--- src/rtl/crp16_mem_arbiter_if.sv ---
// Port B bus of the CRP16 data RAM as seen by the arbiter: two requesters,
// shared load data, and the RAM pins themselves.
interface crp16_mem_arbiter_if;
  logic        cpu_req;
  logic        cpu_we;
  logic [15:0] cpu_addr;
  logic [15:0] cpu_wdata;
  logic        cpu_gnt;
  logic        cpu_rvalid;

  logic        dbg_req;
  logic        dbg_we;
  logic [15:0] dbg_addr;
  logic [15:0] dbg_wdata;
  logic        dbg_gnt;
  logic        dbg_rvalid;

  logic [15:0] rdata;

  logic [15:0] address_b;
  logic [15:0] data_b;
  logic        wren_b;
  logic [15:0] q_b;

  // master: the requesters plus the RAM model; slave: the arbiter
  modport master (
    output cpu_req, cpu_we, cpu_addr, cpu_wdata,
    output dbg_req, dbg_we, dbg_addr, dbg_wdata,
    output q_b,
    input  cpu_gnt, cpu_rvalid, dbg_gnt, dbg_rvalid, rdata,
    input  address_b, data_b, wren_b
  );

  modport slave (
    input  cpu_req, cpu_we, cpu_addr, cpu_wdata,
    input  dbg_req, dbg_we, dbg_addr, dbg_wdata,
    input  q_b,
    output cpu_gnt, cpu_rvalid, dbg_gnt, dbg_rvalid, rdata,
    output address_b, data_b, wren_b
  );
endinterface

--- src/rtl/crp16_mem_arbiter.sv ---
// Fixed-priority (cpu first) arbiter for RAM port B with a starvation
// override that guarantees the debug master a slot every STARVE_LIMIT+1 cycles.
module crp16_mem_arbiter #(
  parameter int STARVE_LIMIT = 4
) (
  input  logic clock,
  input  logic reset,
  crp16_mem_arbiter_if.slave bus
);
  localparam logic [7:0] LIMIT = 8'(STARVE_LIMIT);

  logic [7:0]  starve;
  logic        access_valid;
  logic        owner;
  logic        override;
  logic        cpu_gnt;
  logic        dbg_gnt;
  logic        wren_q;
  logic [15:0] address_q;
  logic [15:0] data_q;
  logic [15:0] rdata_q;
  logic        cpu_rvalid_q;
  logic        dbg_rvalid_q;

  always_comb begin
    override = (starve == LIMIT) && bus.dbg_req;
    cpu_gnt  = !reset && bus.cpu_req && !override;
    dbg_gnt  = !reset && bus.dbg_req && (override || !bus.cpu_req);
  end

  // wren_q doubles as the latched we: it is only ever high during an access cycle
  always_ff @(posedge clock or posedge reset) begin
    if (reset) begin
      starve       <= '0;
      access_valid <= 1'b0;
      owner        <= 1'b0;
      wren_q       <= 1'b0;
      address_q    <= '0;
      data_q       <= '0;
      rdata_q      <= '0;
      cpu_rvalid_q <= 1'b0;
      dbg_rvalid_q <= 1'b0;
    end else begin
      access_valid <= cpu_gnt || dbg_gnt;
      if (dbg_gnt) begin
        owner     <= 1'b1;
        wren_q    <= bus.dbg_we;
        address_q <= bus.dbg_addr;
        data_q    <= bus.dbg_wdata;
      end else if (cpu_gnt) begin
        owner     <= 1'b0;
        wren_q    <= bus.cpu_we;
        address_q <= bus.cpu_addr;
        data_q    <= bus.cpu_wdata;
      end else begin
        wren_q <= 1'b0;
      end

      if (access_valid && !wren_q) begin
        rdata_q      <= bus.q_b;
        cpu_rvalid_q <= !owner;
        dbg_rvalid_q <= owner;
      end else begin
        cpu_rvalid_q <= 1'b0;
        dbg_rvalid_q <= 1'b0;
      end

      if (dbg_gnt || !bus.dbg_req)
        starve <= '0;
      else if (starve != LIMIT)
        starve <= starve + 8'd1;
    end
  end

  assign bus.cpu_gnt    = cpu_gnt;
  assign bus.dbg_gnt    = dbg_gnt;
  assign bus.cpu_rvalid = cpu_rvalid_q;
  assign bus.dbg_rvalid = dbg_rvalid_q;
  assign bus.rdata      = rdata_q;
  assign bus.address_b  = address_q;
  assign bus.data_b     = data_q;
  assign bus.wren_b     = wren_q;
endmodule
--- src/flat_wrapper.sv ---
// flat-port wrapper written by rule: the top's interface ports become plain ports
module crp16_mem_arbiter_flat 
#(
  parameter int STARVE_LIMIT = 4
)
  (clock, reset, bus_cpu_req, bus_cpu_we, bus_cpu_addr, bus_cpu_wdata, bus_dbg_req, bus_dbg_we, bus_dbg_addr, bus_dbg_wdata, bus_q_b, bus_cpu_gnt, bus_cpu_rvalid, bus_dbg_gnt, bus_dbg_rvalid, bus_rdata, bus_address_b, bus_data_b, bus_wren_b);
  crp16_mem_arbiter_if bus_i ();
  input  logic clock;
  input  logic reset;
  input wire logic [$bits(bus_i.cpu_req)-1:0] bus_cpu_req;
  input wire logic [$bits(bus_i.cpu_we)-1:0] bus_cpu_we;
  input wire logic [$bits(bus_i.cpu_addr)-1:0] bus_cpu_addr;
  input wire logic [$bits(bus_i.cpu_wdata)-1:0] bus_cpu_wdata;
  input wire logic [$bits(bus_i.dbg_req)-1:0] bus_dbg_req;
  input wire logic [$bits(bus_i.dbg_we)-1:0] bus_dbg_we;
  input wire logic [$bits(bus_i.dbg_addr)-1:0] bus_dbg_addr;
  input wire logic [$bits(bus_i.dbg_wdata)-1:0] bus_dbg_wdata;
  input wire logic [$bits(bus_i.q_b)-1:0] bus_q_b;
  output wire logic [$bits(bus_i.cpu_gnt)-1:0] bus_cpu_gnt;
  output wire logic [$bits(bus_i.cpu_rvalid)-1:0] bus_cpu_rvalid;
  output wire logic [$bits(bus_i.dbg_gnt)-1:0] bus_dbg_gnt;
  output wire logic [$bits(bus_i.dbg_rvalid)-1:0] bus_dbg_rvalid;
  output wire logic [$bits(bus_i.rdata)-1:0] bus_rdata;
  output wire logic [$bits(bus_i.address_b)-1:0] bus_address_b;
  output wire logic [$bits(bus_i.data_b)-1:0] bus_data_b;
  output wire logic [$bits(bus_i.wren_b)-1:0] bus_wren_b;
  assign bus_i.cpu_req = bus_cpu_req;
  assign bus_i.cpu_we = bus_cpu_we;
  assign bus_i.cpu_addr = bus_cpu_addr;
  assign bus_i.cpu_wdata = bus_cpu_wdata;
  assign bus_i.dbg_req = bus_dbg_req;
  assign bus_i.dbg_we = bus_dbg_we;
  assign bus_i.dbg_addr = bus_dbg_addr;
  assign bus_i.dbg_wdata = bus_dbg_wdata;
  assign bus_i.q_b = bus_q_b;
  assign bus_cpu_gnt = bus_i.cpu_gnt;
  assign bus_cpu_rvalid = bus_i.cpu_rvalid;
  assign bus_dbg_gnt = bus_i.dbg_gnt;
  assign bus_dbg_rvalid = bus_i.dbg_rvalid;
  assign bus_rdata = bus_i.rdata;
  assign bus_address_b = bus_i.address_b;
  assign bus_data_b = bus_i.data_b;
  assign bus_wren_b = bus_i.wren_b;
  crp16_mem_arbiter #(.STARVE_LIMIT(STARVE_LIMIT)) u_core (.clock(clock), .reset(reset), .bus(bus_i));
endmodule
--- config.mk ---
export PLATFORM = asap7
export DESIGN_NAME = crp16_mem_arbiter_flat
export DESIGN_NICKNAME = d
export VERILOG_FILES = /design/src/rtl/crp16_mem_arbiter_if.sv /design/src/rtl/crp16_mem_arbiter.sv /design/src/flat_wrapper.sv
export SDC_FILE = /design/constraint.sdc
export NUM_CORES = 1
export LEC_CHECK = 0
export ABC_AREA = 1
export BUFFER_PORTS_ARGS = -buffer_cell BUFx2_ASAP7_75t_R
export CAP_MARGIN = 30
export CORE_MARGIN = 2
export CORE_UTILIZATION = 47
export CORNER = TC
export CTS_BUF_LIST = BUFx4_ASAP7_75t_R
export DETAILED_ROUTE_END_ITERATION = 10
export GPL_ROUTABILITY_DRIVEN = 0
export PLACE_DENSITY = 0.81
export SYNTH_ARGS = -nofsm -noshare
export SYNTH_HDL_FRONTEND = slang
export SYNTH_SLANG_ARGS = --single-unit
export TNS_END_PERCENT = 1
--- constraint.sdc ---
# times in ps, capacitances in fF
create_clock -name clock -period 360 [get_ports clock]
set_clock_uncertainty 10 [all_clocks]
set_input_delay 72 -clock clock [delete_from_list [all_inputs] [get_ports clock]]
set_output_delay 72 -clock clock [all_outputs]
set_load 1 [all_outputs]
==> impl_results.html, run 1 <==
<table>
<tr><th>Metric</th><th>Value</th></tr>
<tr><th colspan="2">Status</th></tr>
<tr><td>Result of the run</td><td>finished clean</td></tr>
<tr><th colspan="2">Synthesis</th></tr>
<tr><td>Complex-gate fraction of the synthesized area</td><td>28.0%</td></tr>
<tr><td>Sequential cell area fraction in the yosys report</td><td>47.0%</td></tr>
<tr><td>Leading cell types by count after synthesis</td><td>67 x AOI21x1_ASAP7_75t_R, 63 x INVx1_ASAP7_75t_R, 61 x DFFASRHQNx1_ASAP7_75t_R</td></tr>
<tr><td>Async SR Flop Fraction</td><td>100%</td></tr>
<tr><td>Predominant post-synthesis flop cell</td><td>DFFASRHQNx1_ASAP7_75t_R</td></tr>
<tr><td>Number of warning messages in the yosys log</td><td>1</td></tr>
<tr><td>Most frequently used cell type in the post-synthesis netlist</td><td>AOI21x1_ASAP7_75t_R</td></tr>
<tr><td>Synth area leaders</td><td>DFFASRHQNx1_ASAP7_75t_R 47%, AOI21x1_ASAP7_75t_R 16%, OAI21x1_ASAP7_75t_R 8.1%, AND2x2_ASAP7_75t_R 5.9%, INVx1_ASAP7_75t_R 5.6%</td></tr>
<tr><td>Post-synthesis share of cell area spent on and, or, nand and nor gates</td><td>14.3%</td></tr>
<tr><td>Synth Instances</td><td>349</td></tr>
<tr><td>Unique cell type count in the Yosys netlist</td><td>19</td></tr>
<tr><td>Xor and xnor fraction of the mapped netlist area</td><td>1.30%</td></tr>
<tr><td>Area share of the leading cell type in the synthesized netlist</td><td>47.0%</td></tr>
<tr><td>Post-synthesis cell area</td><td>49.2 um2</td></tr>
<tr><td>Adder and majority gate portion of the synthesized area</td><td>0%</td></tr>
<tr><td>Number of flip-flops and latches in the synthesized netlist</td><td>61</td></tr>
<tr><td>Dominant combinational cell family by area after synthesis</td><td>compound AO/OA/AOI/OAI gates</td></tr>
<tr><td>Avg Inst Size Synth</td><td>0.141 um2</td></tr>
<tr><td>Library cell with the largest summed area after synthesis</td><td>DFFASRHQNx1_ASAP7_75t_R</td></tr>
<tr><th colspan="2">Clock tree</th></tr>
<tr><td>Post-CTS Hold Fix Bufs</td><td>0</td></tr>
<tr><td>Maximum level of the CTS H-tree</td><td>3</td></tr>
<tr><td>CTS max path bufs</td><td>2</td></tr>
<tr><td>Clock tree from TritonCTS</td><td>built</td></tr>
<tr><td>Cell at the root of the clock tree</td><td>BUFx4_ASAP7_75t_R</td></tr>
<tr><td>Clock-pin slew of the registers on the worst-case setup and hold paths</td><td>21 ps</td></tr>
<tr><td>Worst-skew pair later-pin latency</td><td>61 ps</td></tr>
<tr><td>TritonCTS sink count</td><td>61</td></tr>
<tr><td>TritonCTS buffer count</td><td>9</td></tr>
<tr><th colspan="2">Routing</th></tr>
<tr><td>Average vias per placed instance</td><td>5.87</td></tr>
<tr><td>DRC violation total after the first TritonRoute iteration</td><td>73</td></tr>
<tr><td>Remaining routing DRC violations</td><td>0</td></tr>
<tr><td>First drt pass iteration count</td><td>3</td></tr>
<tr><td>Routed via count</td><td>3712</td></tr>
<tr><td>Average wire per cell in the routed design</td><td>1.89 um</td></tr>
<tr><td>Aggregate routed wire length</td><td>1190 um</td></tr>
<tr><td>Antenna-violating nets left</td><td>0</td></tr>
<tr><th colspan="2">Global routing</th></tr>
<tr><td>All-layer global routing usage</td><td>7.23%</td></tr>
<tr><td>Pin count of the biggest net entering global routing</td><td>62</td></tr>
<tr><td>Via count of the first global-routing pass</td><td>3622</td></tr>
<tr><td>Total congestion overflow after global routing</td><td>0</td></tr>
<tr><td>Global-route wire length before repair</td><td>1840 um</td></tr>
<tr><th colspan="2">Critical path</th></tr>
<tr><td>Largest delay contributor family on the critical path</td><td>simple AND/OR/NAND/NOR gates</td></tr>
<tr><td>Worst-path maximum fanout</td><td>3</td></tr>
<tr><td>Stages on worst setup path</td><td>7</td></tr>
<tr><td>Most frequent CP cell</td><td>NAND2x1_ASAP7_75t_R</td></tr>
<tr><td>Required time at the worst-slack endpoint</td><td>278 ps</td></tr>
<tr><td>CP max stage delay</td><td>70 ps</td></tr>
<tr><td>Worst path buffer plus inverter count</td><td>2</td></tr>
<tr><td>Reg-to-reg startpoint</td><td>u_core.starve[2]</td></tr>
<tr><td>Critical Path Source Type</td><td>flop</td></tr>
<tr><td>Arr. time, crit path</td><td>264 ps</td></tr>
<tr><td>Destination of the worst register-to-register timing path</td><td>u_core.bus.address_b[8]</td></tr>
<tr><td>Origin of the worst setup path</td><td>u_core.starve[0]</td></tr>
<tr><td>Minimum setup slack among reg-to-reg paths</td><td>89 ps</td></tr>
<tr><td>Critical path class</td><td>flop to primary output</td></tr>
<tr><td>Worst Setup EP</td><td>bus_cpu_gnt</td></tr>
<tr><td>Slowest library cell on the worst path</td><td>DFFASRHQNx1_ASAP7_75t_R</td></tr>
<tr><td>Crit. End Element</td><td>primary output</td></tr>
<tr><td>Worst r2r path cells</td><td>8</td></tr>
<tr><td>CP Cell Sequence</td><td>NAND2x1 &gt; NOR2x1 &gt; NAND2x1 &gt; OR2x2 &gt; NAND2x2 &gt; INVx1 &gt; BUFx2</td></tr>
<tr><th colspan="2">Worst hold path</th></tr>
<tr><td>Path category of the worst min-delay check</td><td>input port to flop</td></tr>
<tr><td>Hold Path Origin</td><td>bus_cpu_addr[0]</td></tr>
<tr><th colspan="2">Pwr</th></tr>
<tr><td>Portion of total power attributed to combinational logic</td><td>30.4%</td></tr>
<tr><td>Total net switching power</td><td>0.000163 W</td></tr>
<tr><td>Internal cell power</td><td>0.000326 W</td></tr>
<tr><td>Proportion of power drawn by the clock network</td><td>26.8%</td></tr>
<tr><td>Pwr dens</td><td>7480 nW/um2</td></tr>
<tr><td>VDD IR max</td><td>2.47 mV</td></tr>
<tr><td>Sequential Power Share</td><td>42.8%</td></tr>
<tr><td>Leak pwr</td><td>43.1 nW</td></tr>
<tr><td>Switching power share of the total</td><td>33.3%</td></tr>
<tr><th colspan="2">Final layout</th></tr>
<tr><td>Growth of design area from synthesis to finish</td><td>33.0%</td></tr>
<tr><td>Share of final-layout standard cells stronger than drive strength 1</td><td>40.9%</td></tr>
<tr><td>Diodes inserted</td><td>0</td></tr>
<tr><td>Fill cell total of the finished layout</td><td>593</td></tr>
<tr><td>Post-layout net count</td><td>639</td></tr>
<tr><th colspan="2">STA</th></tr>
<tr><td>Fin crit share</td><td>96.2%</td></tr>
<tr><td>Number of setup violations in the final report</td><td>0</td></tr>
<tr><td>Maximum achievable frequency</td><td>2890 MHz</td></tr>
<tr><td>Max Slew Vio Count</td><td>0</td></tr>
<tr><td>Worst-Margin Slew</td><td>186 ps</td></tr>
<tr><td>Max-slew headroom</td><td>41.8%</td></tr>
<tr><td>Final critical path time including I/O delays and setup</td><td>346 ps</td></tr>
<tr><td>Final hold slack</td><td>15.6 ps</td></tr>
<tr><td>Final count of hold timing violations</td><td>0</td></tr>
<tr><td>Final sum of negative setup slack</td><td>0 ps</td></tr>
<tr><td>Setup repair after global routing missed its margin</td><td>false</td></tr>
<tr><th colspan="2">Place</th></tr>
<tr><td>Post-detailed-placement half-perimeter wirelength</td><td>934 um</td></tr>
<tr><td>Count of buffers from port buffering</td><td>138</td></tr>
<tr><th colspan="2">Job</th></tr>
<tr><td>Maximum capacitance violations</td><td>0</td></tr>
<tr><th colspan="2">Floorplanning</th></tr>
<tr><td>Top-level port count</td><td>139</td></tr>
<tr><td>Chip Height</td><td>14.2 um</td></tr>
<tr><td>Effective utilization at floorplan</td><td>48.5%</td></tr>
<tr><td>Die W</td><td>14.2 um</td></tr>
<tr><td>Area enclosed by the die boundary</td><td>202 um2</td></tr>
<tr><td>Number of rows created at floorplan</td><td>37</td></tr>
<tr><td>Floorplan Core Area</td><td>101 um2</td></tr>
</table>
==> cell families after synthesis <==
family / count (synthesis)
AO/OA/AOI/OAI: 121
XOR/XNOR: 4
buffers and inverters: 84
flip-flops: 61
other: 1
AND/OR/NAND/NOR: 78
==> per-stage QoR <==
step                power [W]  setup WS, ps  utilization [%]  instances  area [um2]
global placement     0.000361          75.1             62.4        609        63.3
CTS                  0.000492          2.29             63.9        626        64.8
detailed placement   0.000363          70.9             62.4        609        63.3
global route         0.000510         0.538             64.5        632        65.4
finish               0.000489          13.6             64.5        632        65.4
floorplan            0.000307          20.5                -        409        51.8
==> placed cells by master (no fill, tap or decap), types with 2 or more instances in the layout <==
cell type	instances
AOI21x1_ASAP7_75t_R	67
BUFx3_ASAP7_75t_R	11
TIEHIx1_ASAP7_75t_R	61
INVx4_ASAP7_75t_R	2
AND2x2_ASAP7_75t_R	33
BUFx6f_ASAP7_75t_R	4
XOR2x2_ASAP7_75t_R	4
OR2x2_ASAP7_75t_R	2
OA21x2_ASAP7_75t_R	17
NAND2x1_ASAP7_75t_R	25
BUFx4_ASAP7_75t_R	11
OAI21x1_ASAP7_75t_R	34
BUFx2_ASAP7_75t_R	138
NOR2x1_ASAP7_75t_R	13
DFFASRHQNx1_ASAP7_75t_R	61
NOR3x1_ASAP7_75t_R	2
INVx1_ASAP7_75t_R	63
INVx2_ASAP7_75t_R	3
AO21x1_ASAP7_75t_R	2
==> cell type report <==
| type | count | area (um2) | share of cell area [%] |
|---|---|---|---|
| clock inverter | 5 | 0.335 | 0.513 |
| timing repair buffer | 153 | 11.6 | 17.7 |
| multi-input combinational | 203 | 21.5 | 32.9 |
| sequential | 61 | 23.1 | 35.4 |
| inverter | 64 | 2.84 | 4.35 |
| tap | 74 | 2.16 | 3.30 |
| clock buffer | 11 | 1.12 | 1.72 |
| tie | 61 | 2.67 | 4.08 |
==> flip-flops by register name, summed over array words and instances (netlist names) <==
name,flops
u_core.bus.wren_b,1
u_core.bus.data_b,16
u_core.starve,8
u_core.access_valid,1
u_core.bus.cpu_rvalid,1
u_core.bus.address_b,16
u_core.bus.rdata,16
u_core.bus.dbg_rvalid,1
u_core.owner,1
==> worst reg2reg max path, stage by stage (launching register included) <==
cell and delay, ps:
DFFASRHQNx1_ASAP7_75t_R 63, INVx1_ASAP7_75t_R 16, NAND2x1_ASAP7_75t_R 11, NOR2x1_ASAP7_75t_R 18, NAND2x1_ASAP7_75t_R 15, AOI21x1_ASAP7_75t_R 30, BUFx6f_ASAP7_75t_R 46, AOI21x1_ASAP7_75t_R 28
AOI21x1_ASAP7_75t_R 15
==> timing repair <==
action                                 4_1_cts  5_1_grt
setup buffers                                1        6
pin swaps                                    0        8
gates cloned                                 0        0
gates resized for setup                      0        1
setup endpoints to repair                    1        1
endpoints found under the hold margin        0        0
==> per-layer routing <==
metal,vias up,wire length [um],GRT usage [%]
M2,1919,378,14.3
M5,0,146,5.71
M3,255,535,13.1
M4,100,132,2.94
M7,-,0,0
M6,0,0,0
M1,1438,-,-
==> power groups by stage <==
| stage | registers [W] | logic, W | clock network [W] |
|---|---|---|---|
| after floorplan | 0.000212 | 0.0000948 | 0 |
| after global placement | 0.000214 | 0.000147 | 0 |
| after detailed placement | 0.000214 | 0.000149 | 0 |
| after CTS | 0.000209 | 0.000150 | 0.000133 |
| after global routing | 0.000211 | 0.000159 | 0.000141 |
| final | 0.000209 | 0.000149 | 0.000131 |
==> worst min path at each step <==
stage                                         end  slack, ps  depth (start not counted)
after floorplan             u_core.bus.dbg_rvalid         47                          1
after global placement      u_core.bus.dbg_rvalid         49                          1
after detailed placement    u_core.bus.dbg_rvalid         49                          1
after CTS                 u_core.bus.address_b[1]         14                          3
after global routing         u_core.bus.data_b[7]         12                          3
final                     u_core.bus.address_b[0]         16                          3
Power figures use the tool's default switching activity.
==> run 2: changes to the inputs <==
--- a/config.mk
+++ b/config.mk
@@ -5,7 +5,6 @@
 export SDC_FILE = /design/constraint.sdc
 export NUM_CORES = 1
 export LEC_CHECK = 0
-export ABC_AREA = 1
 export BUFFER_PORTS_ARGS = -buffer_cell BUFx2_ASAP7_75t_R
 export CAP_MARGIN = 30
 export CORE_MARGIN = 2
@@ -14,7 +13,7 @@
 export CTS_BUF_LIST = BUFx4_ASAP7_75t_R
 export DETAILED_ROUTE_END_ITERATION = 10
 export GPL_ROUTABILITY_DRIVEN = 0
-export PLACE_DENSITY = 0.81
+export PLACE_DENSITY = 0.8
 export SYNTH_ARGS = -nofsm -noshare
 export SYNTH_HDL_FRONTEND = slang
 export SYNTH_SLANG_ARGS = --single-unit
==> run 2 against run 1 <==
Die area increased by 5.4%. Worst setup slack got worse by 2.8 ps. Fmax shrank 0.81%. Critical path depth fell by 2. Cell count increased by 5.2%. Worst hold slack improved by 3.0 ps. Area after synthesis is 7.6% higher. Largest power group unchanged. Non-clock buffer count up 7. Total power up 1.1%.
==> impl_results.html, run 2 <==
<table>
<tr><th>Metric</th><th>Value</th></tr>
<tr><th colspan="2">Status</th></tr>
<tr><td>Result of the run</td><td>finished clean</td></tr>
<tr><th colspan="2">Critical path</th></tr>
<tr><td>Crit. End Element</td><td>primary output</td></tr>
<tr><td>Required time at the worst-slack endpoint</td><td>278 ps (about the same)</td></tr>
<tr><td>Critical path class</td><td>flop to primary output</td></tr>
<tr><td>Origin of the worst setup path</td><td>u_core.starve[1]</td></tr>
<tr><td>Critical Path Source Type</td><td>flop</td></tr>
<tr><td>Reg-to-reg startpoint</td><td>u_core.starve[6]</td></tr>
<tr><td>Arr. time, crit path</td><td>267 ps (+3 ps)</td></tr>
<tr><td>Worst-path maximum fanout</td><td>4 (+1)</td></tr>
<tr><th colspan="2">Routing</th></tr>
<tr><td>Aggregate routed wire length</td><td>1440 um (+20%)</td></tr>
<tr><td>Antenna-violating nets left</td><td>0 (unchanged)</td></tr>
<tr><td>DRC violation total after the first TritonRoute iteration</td><td>90 (+23%)</td></tr>
<tr><td>Routed via count</td><td>4588 (+24%)</td></tr>
<tr><td>Remaining routing DRC violations</td><td>0 (unchanged)</td></tr>
<tr><td>First drt pass iteration count</td><td>4 (+1)</td></tr>
<tr><td>Average vias per placed instance</td><td>6.90 (+17%)</td></tr>
<tr><td>Average wire per cell in the routed design</td><td>2.16 um (+14%)</td></tr>
<tr><th colspan="2">Clock tree</th></tr>
<tr><td>CTS max path bufs</td><td>2 (unchanged)</td></tr>
<tr><td>Clock-pin slew of the registers on the worst-case setup and hold paths</td><td>21 ps (about the same)</td></tr>
<tr><td>Maximum level of the CTS H-tree</td><td>3 (unchanged)</td></tr>
<tr><td>Cell at the root of the clock tree</td><td>BUFx4_ASAP7_75t_R</td></tr>
<tr><td>Clock tree from TritonCTS</td><td>built</td></tr>
<tr><td>Worst-skew pair later-pin latency</td><td>62 ps (about the same)</td></tr>
<tr><td>TritonCTS sink count</td><td>61 (unchanged)</td></tr>
<tr><td>TritonCTS buffer count</td><td>9 (unchanged)</td></tr>
<tr><th colspan="2">Global routing</th></tr>
<tr><td>Global-route wire length before repair</td><td>2220 um (+20%)</td></tr>
<tr><td>Via count of the first global-routing pass</td><td>4301 (+19%)</td></tr>
<tr><td>All-layer global routing usage</td><td>8.06% (+0.83 points)</td></tr>
<tr><td>Pin count of the biggest net entering global routing</td><td>35 (-44%)</td></tr>
<tr><td>Total congestion overflow after global routing</td><td>0 (unchanged)</td></tr>
<tr><th colspan="2">Pwr</th></tr>
<tr><td>Overall power after layout</td><td>0.000494 W (+1.1%)</td></tr>
<tr><td>VDD IR max</td><td>3.12 mV (+26%)</td></tr>
<tr><td>Switching power share of the total</td><td>31.0% (-2.2 points)</td></tr>
<tr><td>Total net switching power</td><td>0.000153 W (-5.7%)</td></tr>
<tr><td>Portion of total power attributed to combinational logic</td><td>33.2% (+2.8 points)</td></tr>
<tr><td>Leak pwr</td><td>48.6 nW (+13%)</td></tr>
<tr><td>Pwr dens</td><td>7220 nW/um2 (-3.4%)</td></tr>
<tr><td>Sequential Power Share</td><td>41.2% (-1.6 points)</td></tr>
<tr><td>Internal cell power</td><td>0.000341 W (+4.5%)</td></tr>
<tr><td>Proportion of power drawn by the clock network</td><td>25.5% (-1.3 points)</td></tr>
<tr><th colspan="2">Place</th></tr>
<tr><td>Worst Setup Slack post-DPL</td><td>33.3 ps (-37.6 ps)</td></tr>
<tr><td>Count of buffers from port buffering</td><td>138 (unchanged)</td></tr>
<tr><td>Post-Place Cell Area</td><td>66.3 um2 (+4.8%)</td></tr>
<tr><td>Post-detailed-placement half-perimeter wirelength</td><td>1110 um (+19%)</td></tr>
<tr><th colspan="2">Final layout</th></tr>
<tr><td>Share of final-layout standard cells stronger than drive strength 1</td><td>51.6% (+11 points)</td></tr>
<tr><td>Top library cells by usage in the layout, fill and taps aside</td><td>139 x BUFx2_ASAP7_75t_R, 67 x OR3x1_ASAP7_75t_R, 61 x DFFASRHQNx1_ASAP7_75t_R, 61 x TIEHIx1_ASAP7_75t_R, 56 x INVx1_ASAP7_75t_R</td></tr>
<tr><td>Post-layout net count</td><td>671 (+5.0%)</td></tr>
<tr><td>Diodes inserted</td><td>0 (unchanged)</td></tr>
<tr><td>Final design area excluding fillers</td><td>68.5 um2 (+4.7%)</td></tr>
<tr><td>Final design utilization</td><td>63.4% (-1.1 points)</td></tr>
<tr><td>Commonest non-fill, non-tap cell in the layout</td><td>BUFx2_ASAP7_75t_R</td></tr>
<tr><td>Growth of design area from synthesis to finish</td><td>29.4%</td></tr>
<tr><th colspan="2">STA</th></tr>
<tr><td>Max-slew headroom</td><td>59.1% (+17 points)</td></tr>
<tr><td>Setup repair after global routing missed its margin</td><td>false</td></tr>
<tr><td>Maximum achievable frequency</td><td>2860 MHz (-0.81%)</td></tr>
<tr><td>Max Slew Vio Count</td><td>0 (unchanged)</td></tr>
<tr><td>Final sum of negative setup slack</td><td>0 ps (unchanged)</td></tr>
<tr><td>Final critical path time including I/O delays and setup</td><td>349 ps (+2.84 ps)</td></tr>
<tr><td>Worst-Margin Slew</td><td>131 ps (-55.3 ps)</td></tr>
<tr><td>Number of setup violations in the final report</td><td>0 (unchanged)</td></tr>
<tr><td>Final count of hold timing violations</td><td>0 (unchanged)</td></tr>
<tr><td>Fin crit share</td><td>97.0% (+0.79 points)</td></tr>
<tr><td>Final worst-path setup slack</td><td>10.7 ps (-2.84 ps)</td></tr>
<tr><th colspan="2">Synthesis</th></tr>
<tr><td>Leading cell types by count after synthesis</td><td>67 x OR3x1_ASAP7_75t_R, 61 x DFFASRHQNx1_ASAP7_75t_R, 56 x INVx1_ASAP7_75t_R</td></tr>
<tr><td>Synth area leaders</td><td>DFFASRHQNx1_ASAP7_75t_R 44%, OR3x1_ASAP7_75t_R 11%, OA21x2_ASAP7_75t_R 9.8%, OA22x2_ASAP7_75t_R 8.5%, OA211x2_ASAP7_75t_R 7.1%</td></tr>
<tr><td>Area share of the leading cell type in the synthesized netlist</td><td>43.7% (-3.3 points)</td></tr>
<tr><td>Sequential cell area fraction in the yosys report</td><td>43.7% (-3.3 points)</td></tr>
<tr><td>Number of flip-flops and latches in the synthesized netlist</td><td>61 (unchanged)</td></tr>
<tr><td>Number of warning messages in the yosys log</td><td>1 (unchanged)</td></tr>
<tr><td>Most frequently used cell type in the post-synthesis netlist</td><td>OR3x1_ASAP7_75t_R</td></tr>
<tr><td>Synth Instances</td><td>385 (+10%)</td></tr>
<tr><td>Post-synthesis cell area</td><td>52.9 um2 (+7.6%)</td></tr>
<tr><td>Predominant post-synthesis flop cell</td><td>DFFASRHQNx1_ASAP7_75t_R</td></tr>
<tr><td>Unique cell type count in the Yosys netlist</td><td>24 (+5)</td></tr>
<tr><td>Async SR Flop Fraction</td><td>100% (unchanged)</td></tr>
<tr><td>Avg Inst Size Synth</td><td>0.137 um2 (-2.4%)</td></tr>
<tr><td>Library cell with the largest summed area after synthesis</td><td>DFFASRHQNx1_ASAP7_75t_R</td></tr>
<tr><th colspan="2">Floorplanning</th></tr>
<tr><td>Top-level port count</td><td>139 (unchanged)</td></tr>
<tr><td>Die W</td><td>14.6 um (+2.7%)</td></tr>
<tr><td>Effective utilization at floorplan</td><td>49.0% (+0.50 points)</td></tr>
<tr><td>Number of rows created at floorplan</td><td>38 (+2.7%)</td></tr>
<tr><td>Floorplan Core Area</td><td>108 um2 (+6.5%)</td></tr>
<tr><td>Area enclosed by the die boundary</td><td>213 um2 (+5.4%)</td></tr>
<tr><td>Chip Height</td><td>14.6 um (+2.7%)</td></tr>
<tr><th colspan="2">Job</th></tr>
<tr><td>Maximum capacitance violations</td><td>0 (unchanged)</td></tr>
<tr><th colspan="2">Worst hold path</th></tr>
<tr><td>Path category of the worst min-delay check</td><td>input port to asynchronous set/reset pin</td></tr>
</table>
[run 2: changes by cell type in the layout (fill, tap and decap cells not counted), moves of 4 or more]
| cell | previous run | this run |
|---|---|---|
| AND2x2_ASAP7_75t_R | 33 | 3 |
| AND3x1_ASAP7_75t_R | 0 | 8 |
| AO21x1_ASAP7_75t_R | 2 | 18 |
| AOI21x1_ASAP7_75t_R | 67 | 1 |
| BUFx3_ASAP7_75t_R | 11 | 21 |
| BUFx6f_ASAP7_75t_R | 4 | 0 |
| INVx1_ASAP7_75t_R | 63 | 56 |
| NAND2x1_ASAP7_75t_R | 25 | 11 |
| NOR2x1_ASAP7_75t_R | 13 | 0 |
| OA211x2_ASAP7_75t_R | 0 | 32 |
| OA21x2_ASAP7_75t_R | 17 | 51 |
| OA22x2_ASAP7_75t_R | 0 | 31 |
| OAI21x1_ASAP7_75t_R | 34 | 1 |
| OR3x1_ASAP7_75t_R | 0 | 67 |
[run 2: repair_timing]
| item | CTS | global route |
|---|---|---|
| pin swaps | 1 | 0 |
| setup buffers | 5 | 3 |
| resized for setup | 0 | 0 |
| hold buffers | 0 | 1 |
| hold endpoints to repair | 0 | 2 |
| setup endpoints to repair | 2 | 1 |
[run 2: area by class of cell]
class	instances	area [um2]
clock buffer	11	1.12
clock inverter	4	0.233
fill	583	39.6
inverter	57	2.52
multi-input combinational	235	24.6
sequential	61	23.1
tap	76	2.22
tie	61	2.67
timing repair buffer	160	12.0
[run 2: cell families (layout without fill, tap and decap cells)]
group / count (synthesis) / count (layout) / synth area share (%)
AO/OA/AOI/OAI: 135 / 135 / 29.1
AND/OR/NAND/NOR: 98 / 98 / 16.8
XOR/XNOR: 2 / 2 / 0.606
other: 1 / 61 / 0.0826
buffers and inverters: 88 / 232 / 9.72
flip-flops: 61 / 61 / 43.7
[run 2: critical path, stage by stage (launching register included)]
cell	delay, ps
DFFASRHQNx1_ASAP7_75t_R	62
AND4x2_ASAP7_75t_R	39
AND5x2_ASAP7_75t_R	37
OA21x2_ASAP7_75t_R	25
AND2x2_ASAP7_75t_R	21
BUFx2_ASAP7_75t_R	20
[run 2: worst paths after layout]
| check | to | slack [ps] | cells after the start |
|---|---|---|---|
| worst max-delay path | bus_dbg_gnt | 11 | 5 |
| worst min-delay path | u_core.starve[3] | 19 | 3 |
| worst max register to register | u_core.bus.data_b[7] | 20 | 7 |
| worst min register to register | u_core.bus.cpu_rvalid | 49 | 1 |
| max in group asynchronous | u_core.bus.data_b[15] | 243 | 4 |
| min in group clock | u_core.bus.wren_b | 19 | 2 |
[run 2: per-stage QoR]
step | hold WS [ps] | std cells
6_report | 18.6 | 665
5_1_grt | 15.2 | 665
4_1_cts | 0.694 | 661
3_5_place_dp | 51.8 | 641
3_3_place_gp | 51.6 | 641
2_1_floorplan | 50.4 | 445
[run 2: metal layers]
metal	track usage (%)	routed length [um]
M6	0	0
M5	3.37	92
M4	4.59	205
M7	0	0
M2	16.7	490
M3	15.1	647
[run 2: power groups by stage]
stage               clock network (W)  registers (W)  logic (W)
global placement                    0       0.000209   0.000160
detailed placement                  0       0.000209   0.000162
finish                       0.000126       0.000204   0.000164
global route                 0.000135       0.000205   0.000173
CTS                          0.000128       0.000204   0.000165
floorplan                           0       0.000208   0.000106
==> run 3: changes to the inputs <==
--- a/config.mk
+++ b/config.mk
@@ -13,7 +13,7 @@
 export CTS_BUF_LIST = BUFx4_ASAP7_75t_R
 export DETAILED_ROUTE_END_ITERATION = 10
 export GPL_ROUTABILITY_DRIVEN = 0
-export PLACE_DENSITY = 0.8
+export PLACE_DENSITY = 0.78
 export SYNTH_ARGS = -nofsm -noshare
 export SYNTH_HDL_FRONTEND = slang
 export SYNTH_SLANG_ARGS = --single-unit
==> constraint.sdc (replaced) <==
# times in ps, capacitances in fF
create_clock -name clock -period 380 [get_ports clock]
set_clock_uncertainty 10 [all_clocks]
set_input_delay 76 -clock clock [delete_from_list [all_inputs] [get_ports clock]]
set_output_delay 76 -clock clock [all_outputs]
set_load 1 [all_outputs]
==> run 3 against run 2 <==
Cell count is 1.1% lower. Sequential share of layout area is 0.30 points higher. Die area unchanged. Utilization is 0.55 points lower. Flip-flop and latch count stayed put. Clock power down 10%. Via count decreased by 1.1%. Critical path depth unchanged. Worst hold slack better by 7.4 ps. Largest power group unchanged. Highest routed layer unchanged.
==> impl_results.html, run 3 (synthesized netlist as in run 2, its figures left out) <==
<table>
<tr><th>Metric</th><th>Value</th></tr>
<tr><th colspan="2">Routing</th></tr>
<tr><td>Remaining routing DRC violations</td><td>0 (unchanged)</td></tr>
<tr><td>Average wire per cell in the routed design</td><td>2.19 um (+1.3%)</td></tr>
<tr><td>First drt pass iteration count</td><td>4 (unchanged)</td></tr>
<tr><td>Aggregate routed wire length</td><td>1440 um (+0.21%)</td></tr>
<tr><td>Antenna-violating nets left</td><td>0 (unchanged)</td></tr>
<tr><td>Routed via count</td><td>4539 (-1.1%)</td></tr>
<tr><td>Average vias per placed instance</td><td>6.90 (about the same)</td></tr>
<tr><td>DRC violation total after the first TritonRoute iteration</td><td>82 (-8.9%)</td></tr>
<tr><th colspan="2">Clock tree</th></tr>
<tr><td>TritonCTS sink count</td><td>61 (unchanged)</td></tr>
<tr><td>Post-CTS Hold Fix Bufs</td><td>0 (unchanged)</td></tr>
<tr><td>Clock-pin slew of the registers on the worst-case setup and hold paths</td><td>21 ps (about the same)</td></tr>
<tr><td>Worst-skew pair later-pin latency</td><td>60 ps (-2 ps)</td></tr>
<tr><td>Maximum level of the CTS H-tree</td><td>3 (unchanged)</td></tr>
<tr><td>Clock tree from TritonCTS</td><td>built</td></tr>
<tr><td>Cell at the root of the clock tree</td><td>BUFx4_ASAP7_75t_R</td></tr>
<tr><td>CTS max path bufs</td><td>2 (unchanged)</td></tr>
<tr><td>TritonCTS buffer count</td><td>9 (unchanged)</td></tr>
<tr><th colspan="2">STA</th></tr>
<tr><td>Max Slew Vio Count</td><td>0 (unchanged)</td></tr>
<tr><td>Setup repair after global routing missed its margin</td><td>false</td></tr>
<tr><td>Final critical path time including I/O delays and setup</td><td>368 ps</td></tr>
<tr><td>Worst-Margin Slew</td><td>125 ps (-5.41 ps)</td></tr>
<tr><td>Maximum achievable frequency</td><td>2710 MHz</td></tr>
<tr><td>Final sum of negative setup slack</td><td>0 ps (unchanged)</td></tr>
<tr><td>Number of setup violations in the final report</td><td>0 (unchanged)</td></tr>
<tr><td>Final count of hold timing violations</td><td>0 (unchanged)</td></tr>
<tr><td>Fin crit share</td><td>97.0%</td></tr>
<tr><td>Max-slew headroom</td><td>60.8% (+1.7 points)</td></tr>
<tr><th colspan="2">Pwr</th></tr>
<tr><td>Total net switching power</td><td>0.000146 W (-4.8%)</td></tr>
<tr><td>Internal cell power</td><td>0.000315 W (-7.6%)</td></tr>
<tr><td>Leak pwr</td><td>47.6 nW (-2.2%)</td></tr>
<tr><td>Portion of total power attributed to combinational logic</td><td>33.6% (+0.4 points)</td></tr>
<tr><td>Pwr dens</td><td>6790 nW/um2 (-5.9%)</td></tr>
<tr><td>VDD IR max</td><td>3.24 mV (+3.9%)</td></tr>
<tr><td>Sequential Power Share</td><td>41.8% (+0.6 points)</td></tr>
<tr><td>Switching power share of the total</td><td>31.7% (+0.63 points)</td></tr>
<tr><td>Proportion of power drawn by the clock network</td><td>24.6% (-0.9 points)</td></tr>
<tr><th colspan="2">Critical path</th></tr>
<tr><td>Arr. time, crit path</td><td>283 ps (+15 ps)</td></tr>
<tr><td>Crit. End Element</td><td>primary output</td></tr>
<tr><td>Slowest library cell on the worst path</td><td>DFFASRHQNx1_ASAP7_75t_R</td></tr>
<tr><td>Critical Path Source Type</td><td>flop</td></tr>
<tr><td>Critical path class</td><td>flop to primary output</td></tr>
<tr><td>CP Cell Sequence</td><td>AND4x2 &gt; AND5x2 &gt; BUFx3 &gt; AOI21x1 &gt; BUFx2</td></tr>
<tr><td>Destination of the worst register-to-register timing path</td><td>u_core.bus.data_b[13]</td></tr>
<tr><td>Required time at the worst-slack endpoint</td><td>294 ps (+16 ps)</td></tr>
<tr><td>Worst-path maximum fanout</td><td>17 (+13)</td></tr>
<tr><td>Worst path buffer plus inverter count</td><td>2 (+1)</td></tr>
<tr><td>Reg-to-reg startpoint</td><td>u_core.starve[1]</td></tr>
<tr><td>CP max stage delay</td><td>62 ps (about the same)</td></tr>
<tr><td>Worst r2r path cells</td><td>6 (-1)</td></tr>
<tr><td>Minimum setup slack among reg-to-reg paths</td><td>54 ps (+34 ps)</td></tr>
<tr><td>Largest delay contributor family on the critical path</td><td>simple AND/OR/NAND/NOR gates</td></tr>
<tr><td>Stages on worst setup path</td><td>5 (unchanged)</td></tr>
<tr><th colspan="2">Floorplanning</th></tr>
<tr><td>Floorplan Core Area</td><td>108 um2 (unchanged)</td></tr>
<tr><td>Number of rows created at floorplan</td><td>38 (unchanged)</td></tr>
<tr><td>Top-level port count</td><td>139 (unchanged)</td></tr>
<tr><td>Effective utilization at floorplan</td><td>49.0% (unchanged)</td></tr>
<tr><td>Area enclosed by the die boundary</td><td>213 um2 (unchanged)</td></tr>
<tr><td>Chip Height</td><td>14.6 um (unchanged)</td></tr>
<tr><td>Die W</td><td>14.6 um (unchanged)</td></tr>
<tr><th colspan="2">Place</th></tr>
<tr><td>Post-detailed-placement half-perimeter wirelength</td><td>1100 um (-0.38%)</td></tr>
<tr><td>Count of buffers from port buffering</td><td>138 (unchanged)</td></tr>
<tr><td>Placed cell count</td><td>640 (-0.16%)</td></tr>
<tr><th colspan="2">Final layout</th></tr>
<tr><td>Diodes inserted</td><td>0 (unchanged)</td></tr>
<tr><td>Share of final-layout standard cells stronger than drive strength 1</td><td>51.0% (-0.58 points)</td></tr>
<tr><td>Growth of design area from synthesis to finish</td><td>28.2%</td></tr>
<tr><td>Post-layout net count</td><td>665 (-0.89%)</td></tr>
<tr><td>Commonest non-fill, non-tap cell in the layout</td><td>BUFx2_ASAP7_75t_R</td></tr>
<tr><td>Top library cells by usage in the layout, fill and taps aside</td><td>138 x BUFx2_ASAP7_75t_R, 67 x OR3x1_ASAP7_75t_R, 61 x DFFASRHQNx1_ASAP7_75t_R, 61 x TIEHIx1_ASAP7_75t_R, 56 x INVx1_ASAP7_75t_R</td></tr>
<tr><td>Post-route non-filler standard cell count</td><td>658 (-1.1%)</td></tr>
<tr><th colspan="2">Worst hold path</th></tr>
<tr><td>Hold Path Origin</td><td>bus_cpu_we</td></tr>
<tr><td>Path category of the worst min-delay check</td><td>input port to flop</td></tr>
<tr><td>Cell depth of the worst min-delay path</td><td>2</td></tr>
<tr><td>Worst Hold Endpoint</td><td>u_core.bus.wren_b</td></tr>
<tr><th colspan="2">Job</th></tr>
<tr><td>Maximum capacitance violations</td><td>0 (unchanged)</td></tr>
<tr><th colspan="2">Global routing</th></tr>
<tr><td>Via count of the first global-routing pass</td><td>4272 (-0.67%)</td></tr>
<tr><td>Global-route wire length before repair</td><td>2190 um (-1.1%)</td></tr>
<tr><td>All-layer global routing usage</td><td>7.92% (-0.14 points)</td></tr>
<tr><td>Total congestion overflow after global routing</td><td>0 (unchanged)</td></tr>
<tr><td>Pin count of the biggest net entering global routing</td><td>35 (unchanged)</td></tr>
<tr><th colspan="2">Status</th></tr>
<tr><td>Result of the run</td><td>finished clean</td></tr>
</table>
==> run 3: cell types whose count changed in the layout (fill, tap and decap cells not counted) <==
cell / before / now
BUFx3_ASAP7_75t_R: 21 / 16
BUFx4_ASAP7_75t_R: 11 / 9
INVx4_ASAP7_75t_R: 0 / 2
INVx2_ASAP7_75t_R: 4 / 3
BUFx2_ASAP7_75t_R: 139 / 138
==> run 3: routing by layer <==
metal	vias to the layer above	track usage [%]	part of all wire [%]	wire length, um
M1	1681	-	-	-
M2	2396	16.7	34	489
M3	375	14.8	45	646
M4	87	4.02	14	203
M5	0	3.47	6.9	100
M6	0	0	0	0
M7	-	0	0	0
==> run 3: worst max path at each step <==
stage	end	from
after floorplan	bus_cpu_gnt	reset
after global placement	bus_cpu_gnt	u_core.starve[0]
after detailed placement	bus_cpu_gnt	u_core.starve[0]
after CTS	bus_cpu_gnt	u_core.starve[1]
after global routing	bus_cpu_gnt	u_core.starve[7]
final	bus_cpu_gnt	u_core.starve[1]
==> run 3: per-stage QoR <==
stage	total power [W]	setup WS (ps)	hold WS, ps	instance area, um2	utilization [%]
after floorplan	0.000297	19.1	50.4	55.6	-
after global placement	0.000350	50.8	51.9	66.3	61.3
after detailed placement	0.000352	48.5	53.1	66.3	61.3
after CTS	0.000464	11.1	24.7	67.9	62.8
after global routing	0.000478	1.15	22.1	67.9	62.8
final	0.000461	11.5	26.1	67.9	62.8
==> run 3: cell type report <==
class,instances,area [um2]
clock buffer,9,0.919
fill,590,40.2
sequential,61,23.1
inverter,57,2.52
tap,76,2.22
multi-input combinational,235,24.6
timing repair buffer,154,11.5
tie,61,2.67
clock inverter,5,0.350
==> run 3: power by group through the flow <==
stage          clock, W  sequential (W)  combinational, W
2_1_floorplan         0        0.000197          0.000101
3_3_place_gp          0        0.000198          0.000152
3_5_place_dp          0        0.000198          0.000154
4_1_cts        0.000114        0.000193          0.000156
5_1_grt        0.000121        0.000194          0.000164
6_report       0.000113        0.000193          0.000155
==> run 3: repair_timing <==
item | CTS | global route
gates resized for setup | 0 | 0
setup endpoints to repair | 2 | 0
setup buffers | 4 | 0
hold endpoints to repair | 0 | 0
